File: config.mk
export PLATFORM = asap7
export DESIGN_NAME = parking_occupancy_counter
export DESIGN_NICKNAME = d
export VERILOG_FILES = /design/src/rtl/parking_pkg.sv /design/src/rtl/parking_occupancy_counter_bcd_digit_updown.sv /design/src/rtl/parking_occupancy_counter.sv
export SDC_FILE = /design/constraint.sdc
export NUM_CORES = 1
export LEC_CHECK = 0
export BUFFER_PORTS_ARGS = -buffer_cell BUFx4_ASAP7_75t_R
export CAP_MARGIN = 15
export CORE_MARGIN = 1.5
export CORE_UTILIZATION = 52
export CORNER = BC
export CTS_CLUSTER_SIZE = 30
export DETAILED_ROUTE_END_ITERATION = 16
export GPL_TIMING_DRIVEN = 0
export PLACE_DENSITY = 0.87
export SYNTH_ARGS = -nofsm -noshare
export SYNTH_HDL_FRONTEND = slang
export SYNTH_SLANG_ARGS = --single-unit
File: constraint.sdc
# times in ps, capacitances in fF
create_clock -name clk -period 220 [get_ports clk]
set_clock_uncertainty 5 [all_clocks]
set_input_delay 33 -clock clk [delete_from_list [all_inputs] [get_ports clk]]
set_output_delay 33 -clock clk [all_outputs]
set_load 1 [all_outputs]
File: src/rtl/parking_pkg.sv
// parking_pkg
// Shared constants and helpers for the parking occupancy counter.
// Holds the default capacity, the counter-width derivation, the BCD
// digit width and the reset digits for the default capacity.
package parking_pkg;

  localparam int BCD_W            = 4;
  localparam int CAPACITY_DEFAULT = 20;
  localparam int CW_DEFAULT       = 7;

  // Narrowest counter width that can hold 0..cap.
  function automatic int cw_min(input int cap);
    return $clog2(cap + 1);
  endfunction

  function automatic logic [BCD_W-1:0] bcd_tens(input int v);
    return BCD_W'(v / 10);
  endfunction

  function automatic logic [BCD_W-1:0] bcd_ones(input int v);
    return BCD_W'(v % 10);
  endfunction

  localparam logic [BCD_W-1:0] CAP_TENS = bcd_tens(CAPACITY_DEFAULT);
  localparam logic [BCD_W-1:0] CAP_ONES = bcd_ones(CAPACITY_DEFAULT);

endpackage

File: src/rtl/parking_occupancy_counter_bcd_digit_updown.sv
// bcd_digit_updown
// One BCD digit (0..9) that counts up or down in a chained BCD counter.
// Ports:
//   clk, rst             clock, async active-high reset (loads RST_VAL)
//   up, down             request a step of the whole counter
//   carry_in, borrow_in  this digit steps only when the lower digit wraps
//                        (tie to 1 for the least significant digit)
//   digit                current digit value
//   carry_out            this digit wraps 9 -> 0 on an up step
//   borrow_out           this digit wraps 0 -> 9 on a down step
module bcd_digit_updown
  import parking_pkg::*;
#(
  parameter logic [BCD_W-1:0] RST_VAL = '0
) (
  input  logic             clk,
  input  logic             rst,
  input  logic             up,
  input  logic             down,
  input  logic             carry_in,
  input  logic             borrow_in,
  output logic [BCD_W-1:0] digit,
  output logic             carry_out,
  output logic             borrow_out
);

  logic [BCD_W-1:0] digit_q, digit_d;
  logic             step_up, step_dn;

  assign step_up = up & carry_in;
  assign step_dn = down & borrow_in;

  always_comb begin
    digit_d = digit_q;
    if (step_up) begin
      digit_d = (digit_q == 4'd9) ? 4'd0 : digit_q + 4'd1;
    end else if (step_dn) begin
      digit_d = (digit_q == 4'd0) ? 4'd9 : digit_q - 4'd1;
    end
  end

  always_ff @(posedge clk or posedge rst) begin
    if (rst) digit_q <= RST_VAL;
    else     digit_q <= digit_d;
  end

  assign digit      = digit_q;
  assign carry_out  = step_up & (digit_q == 4'd9);
  assign borrow_out = step_dn & (digit_q == 4'd0);

endmodule

File: src/rtl/parking_occupancy_counter.sv
// parking_occupancy_counter
// Counts parked cars from the direction FSM's entry (S) and exit (R)
// strobes. Keeps occupied/free counts in binary plus a lockstep BCD copy
// of the free count for the display, full/empty flags and sticky
// over/underflow flags. All outputs are registered.
// Ports:
//   clk, rst             clock, async active-high reset
//   S, R                 entry / exit strobes (rising edge counts once)
//   err_clr              synchronous clear of the sticky error flags
//   count, free          occupied and free spaces (count + free == CAPACITY)
//   free_tens, free_ones BCD digits of free
//   full, empty          count == CAPACITY / count == 0
//   err_over, err_under  entry while full / exit while empty (sticky)
// CW must satisfy 2**CW > CAPACITY (see parking_pkg::cw_min).
module parking_occupancy_counter
  import parking_pkg::*;
#(
  parameter int CAPACITY = CAPACITY_DEFAULT,
  parameter int CW       = CW_DEFAULT
) (
  input  logic             clk,
  input  logic             rst,
  input  logic             S,
  input  logic             R,
  input  logic             err_clr,
  output logic [CW-1:0]    count,
  output logic [CW-1:0]    free,
  output logic [BCD_W-1:0] free_tens,
  output logic [BCD_W-1:0] free_ones,
  output logic             full,
  output logic             empty,
  output logic             err_over,
  output logic             err_under
);

  localparam logic [CW-1:0]    CAP_W    = CW'(CAPACITY);
  localparam logic [BCD_W-1:0] RST_TENS = bcd_tens(CAPACITY);
  localparam logic [BCD_W-1:0] RST_ONES = bcd_ones(CAPACITY);

  logic          s_q, r_q;
  logic [CW-1:0] count_q, count_d;
  logic [CW-1:0] free_q, free_d;
  logic          full_q, full_d;
  logic          empty_q, empty_d;
  logic          err_over_q, err_over_d;
  logic          err_under_q, err_under_d;

  logic inc, dec;
  logic inc_ok, dec_ok;
  logic over_evt, under_evt;
  logic ones_carry, ones_borrow;
  logic tens_carry_unused, tens_borrow_unused;

  // s_q/r_q reset high so a strobe already asserted at reset release
  // is not mistaken for a fresh edge.
  assign inc = S & ~s_q;
  assign dec = R & ~r_q;

  // Simultaneous entry and exit cancel: no count change and no error.
  assign inc_ok    = inc & ~dec & ~full_q;
  assign dec_ok    = dec & ~inc & ~empty_q;
  assign over_evt  = inc & ~dec &  full_q;
  assign under_evt = dec & ~inc &  empty_q;

  always_comb begin
    count_d = count_q;
    free_d  = free_q;
    if (inc_ok) begin
      count_d = count_q + CW'(1);
      free_d  = free_q  - CW'(1);
    end else if (dec_ok) begin
      count_d = count_q - CW'(1);
      free_d  = free_q  + CW'(1);
    end
    full_d      = (count_d == CAP_W);
    empty_d     = (count_d == '0);
    // Set has priority over a same-cycle clear.
    err_over_d  = over_evt  | (err_over_q  & ~err_clr);
    err_under_d = under_evt | (err_under_q & ~err_clr);
  end

  always_ff @(posedge clk or posedge rst) begin
    if (rst) begin
      s_q         <= 1'b1;
      r_q         <= 1'b1;
      count_q     <= '0;
      free_q      <= CAP_W;
      full_q      <= (CAPACITY == 0);
      empty_q     <= 1'b1;
      err_over_q  <= 1'b0;
      err_under_q <= 1'b0;
    end else begin
      s_q         <= S;
      r_q         <= R;
      count_q     <= count_d;
      free_q      <= free_d;
      full_q      <= full_d;
      empty_q     <= empty_d;
      err_over_q  <= err_over_d;
      err_under_q <= err_under_d;
    end
  end

  // BCD copy of free: counts up on an accepted exit, down on an accepted entry.
  bcd_digit_updown #(.RST_VAL(RST_ONES)) u_ones (
    .clk        (clk),
    .rst        (rst),
    .up         (dec_ok),
    .down       (inc_ok),
    .carry_in   (1'b1),
    .borrow_in  (1'b1),
    .digit      (free_ones),
    .carry_out  (ones_carry),
    .borrow_out (ones_borrow)
  );

  bcd_digit_updown #(.RST_VAL(RST_TENS)) u_tens (
    .clk        (clk),
    .rst        (rst),
    .up         (dec_ok),
    .down       (inc_ok),
    .carry_in   (ones_carry),
    .borrow_in  (ones_borrow),
    .digit      (free_tens),
    .carry_out  (tens_carry_unused),
    .borrow_out (tens_borrow_unused)
  );

  assign count     = count_q;
  assign free      = free_q;
  assign full      = full_q;
  assign empty     = empty_q;
  assign err_over  = err_over_q;
  assign err_under = err_under_q;

endmodule

==> flow_metrics.env <==
export IMPL_crit_chain="AND2x4 -> OR3x2 -> INVx6 -> FAx1 -> OR5x1 -> NOR2x1 -> OA21x2 -> XNOR2x2"
export IMPL_finalNonFillerCells=312
export IMPL_fillers=244
export IMPL_crit_arrival_ps=242
export IMPL_syn2layout_area_growth_pct=26.0
export IMPL_fin_crit_sh=1.00
export IMPL_synth_area_um2=26.4
export IMPL_core_area_um2=47.7
export IMPL_regArea_um2=10.6
export IMPL_worstPathMaxFanout=3
export IMPL_rrSetupSlack_ps=-0.6
export IMPL_required_ps=242
export IMPL_cts_clk_slew_worst_paths_ps=33
export IMPL_gp_congestion=0.527
export IMPL_fmax_mhz=4530
export IMPL_postLayoutCoreUtil=0.697
export IMPL_root_buffer="BUFx2"
export IMPL_rsz0062_at_grt="true"
export IMPL_worst_path_max_delay_cell="DFFASRHQNx1"
export IMPL_min_delay_path_depth=2
export IMPL_antennaDiodeCount=0
export IMPL_layout_drive_gt1_share=0.389
export IMPL_wl_um=506
export IMPL_synth_cells=191
export IMPL_drt_iter0_drc=43
export IMPL_slowest_delay_ps=50
export IMPL_ant_nets=0
export IMPL_crit_family="simple AND/OR/NAND/NOR gates"
export IMPL_worst_pin_slew_ps=190
export IMPL_crit_type="reg -> reg"
export IMPL_period_minus_slack_ps=221
export IMPL_cts_tree="done"
export IMPL_grt_pass1_wl_um=833
export IMPL_place_area_um2=32.1
export IMPL_p_per_area_nw_per_um2=34300
export IMPL_cp_buffers_inverters=1
export IMPL_finalNetCount=270
export IMPL_min_to="s_q"
export IMPL_die_h_um=10.1
export IMPL_grt_overflow=0
export IMPL_cap_violations=0
export IMPL_drt_vias_per_instance=6.54
export IMPL_p_leak_uw=0.0183
export IMPL_cts_sinks=28
export IMPL_grt_pass1_vias=1770
export IMPL_io_pins=31
export IMPL_die_w_um=10.1
export IMPL_dp_final_hpwl_um=372
export IMPL_synth_warnings=1
export IMPL_avgRoutedWirePerCell_um=1.62
export IMPL_min_from="S"
export IMPL_max_clock_path_buffers=2
export IMPL_hold_viol=0
export IMPL_hold_path_class="in -> reg"
export IMPL_track_usage=0.0623
export IMPL_reg2reg_from="r_q"
export IMPL_seq_area_frac_synth=0.402
export IMPL_relSlewSlack=0.407
export IMPL_row_count=25
export IMPL_setup_viol=1
export IMPL_design_power_total_uw=1140
export IMPL_design_area_um2=33.3
export IMPL_syn_area_per_cell_um2=0.138
export IMPL_layout_common_cells="BUFx4 (30), INVx1 (28), DFFASRHQNx1 (28), TIEHIx1 (28), NAND2x1 (14)"
export IMPL_clkLatencyLatePin_ps=38
export IMPL_multi_input_area_um2=13.6
export IMPL_regToRegEndpoint="free[6]"
export IMPL_design_die_area_um2=103
export IMPL_reg2reg_depth=8
export IMPL_netlist_cell_type_count=39
export IMPL_timing_final_ws_setup_ps=-0.576
export IMPL_io_buffers=30
export IMPL_dr_pass1_iters=4
export IMPL_grt_max_degree=29
export IMPL_dp_cells=298
export IMPL_layout_commonest_cell="BUFx4"
export IMPL_cp_start_kind="register"
export IMPL_violations="setup timing"
export IMPL_vias=2039
export IMPL_endpoint_kind="register"
export IMPL_slew_violations=0
export IMPL_outcome="complete, but fails checks"
export IMPL_yosys_register_bits=28
export IMPL_drc=0
export IMPL_pre_cts_slack_ps=-26.8
export IMPL_cts_made_buffers=3
export IMPL_htreeDepth=1
export IMPL_ir_drop_mv=5.87
export IMPL_initial_core_util=0.553
==> how the worst max path moves through the flow <==
stage / start / to / slack, ps / cells after the start
after CTS: r_q / free[6] / -2 / 8
after floorplan: r_q / free[6] / -13 / 8
final: r_q / free[6] / -0.6 / 8
after global placement: S / free[6] / -26 / 9
after global routing: r_q / free[6] / -6 / 8
after detailed placement: S / free[6] / -27 / 9
==> worst reg2reg max path: stages (launching register included) <==
cell and delay (ps):
DFFASRHQNx1 50, AND2x4 18, OR3x2 30, INVx6 9, FAx1 19, OR5x1 34, NOR2x1 8, OA21x2 16
XNOR2x2 21
==> through the flow <==
step / setup TNS (ps) / hold WS, ps
floorplan: -12.7 / 18.0
global placement: -39.3 / 36.0
detailed placement: -40.8 / 36.1
CTS: -1.76 / 2.48
global route: -8.42 / 1.46
finish: -0.576 / 3.24
==> routing by layer <==
metal  wire length, um  GRT usage  vias up
M1                   -          -      762
M2                 181      0.140     1114
M3                 255      0.125      142
M4                  50     0.0177       21
M5                  18     0.0192        0
M6                   0          0        0
M7                   0          0        -
==> cell usage after synthesis <==
| cell | instances | area, um2 |
|---|---|---|
| DFFASRHQNx1 | 28 | 10.6 |
| INVx1 | 28 | 1.22 |
| NAND2x1 | 14 | 1.22 |
| XNOR2x2 | 12 | 1.92 |
| AO21x1 | 11 | 0.962 |
| AND2x2 | 10 | 0.875 |
| AND3x1 | 10 | 0.875 |
| OA21x2 | 9 | 0.919 |
| AND4x1 | 7 | 0.714 |
| OR3x1 | 6 | 0.525 |
| AND4x2 | 5 | 0.583 |
| AO32x1 | 5 | 0.583 |
| BUFx2 | 5 | 0.365 |
| OAI21x1 | 5 | 0.583 |
| NOR2x1 | 4 | 0.350 |
| AO221x1 | 3 | 0.437 |
| INVx2 | 3 | 0.175 |
| AO22x1 | 2 | 0.262 |
| OA211x2 | 2 | 0.233 |
| OR5x1 | 2 | 0.233 |
| XNOR2x1 | 2 | 0.350 |
| AND2x4 | 1 | 0.146 |
| AND5x1 | 1 | 0.117 |
| AND5x2 | 1 | 0.292 |
| AO222x2 | 1 | 0.175 |
| AO22x2 | 1 | 0.146 |
| AOI211x1 | 1 | 0.175 |
| AOI21x1 | 1 | 0.117 |
| BUFx3 | 1 | 0.0875 |
| FAx1 | 1 | 0.204 |
| INVx3 | 1 | 0.0729 |
| INVx5 | 1 | 0.102 |
| INVx6 | 1 | 0.117 |
| NAND2x2 | 1 | 0.146 |
| NAND3x1 | 1 | 0.160 |
| OR2x2 | 1 | 0.0875 |
| OR3x2 | 1 | 0.102 |
| OR4x1 | 1 | 0.102 |
| TIEHIx1 | 1 | 0.0437 |
==> power breakdown <==
part	switching, uW	total (uW)	internal [uW]
clock network	56.3	75.2	18.9
logic	306	683	376
registers	89.5	383	294
==> sequential cells by signal, indices dropped and copies added, names as in the netlist <==
signal	count
u_ones.digit	4
err_over	1
full	1
count	7
err_under	1
s_q	1
empty	1
r_q	1
free	7
u_tens.digit	4
==> kinds of logic (layout without fill, tap and decap cells) <==
| kind of cell | after synthesis | count (layout) | synth area share |
|---|---|---|---|
| and+or+nand+nor | 66 | 66 | 0.247 |
| DFF | 28 | 28 | 0.402 |
| AOI/OAI and AO/OA | 41 | 41 | 0.174 |
| other | 1 | 28 | 0.00166 |
| buffers and inverters | 40 | 84 | 0.0812 |
| adders and majority gates | 1 | 1 | 0.00773 |
| xor gates and xnor gates | 14 | 14 | 0.0861 |
==> repair_timing <==
item,in CTS,in global routing
hold endpoints to repair,2,0
pin swaps,3,2
hold buffers,2,0
gates resized for setup,0,1
endpoints found under the setup margin,3,2
setup buffers,6,3
==> layout make-up <==
class                      instances  area share
tie                               28      0.0368
clock buffer                       3     0.00657
sequential                        28       0.319
timing repair buffer              41       0.120
buffer                             6      0.0136
tap                               50      0.0438
inverter                          34      0.0508
multi-input combinational        122       0.409
Power figures use the tool's default switching activity.
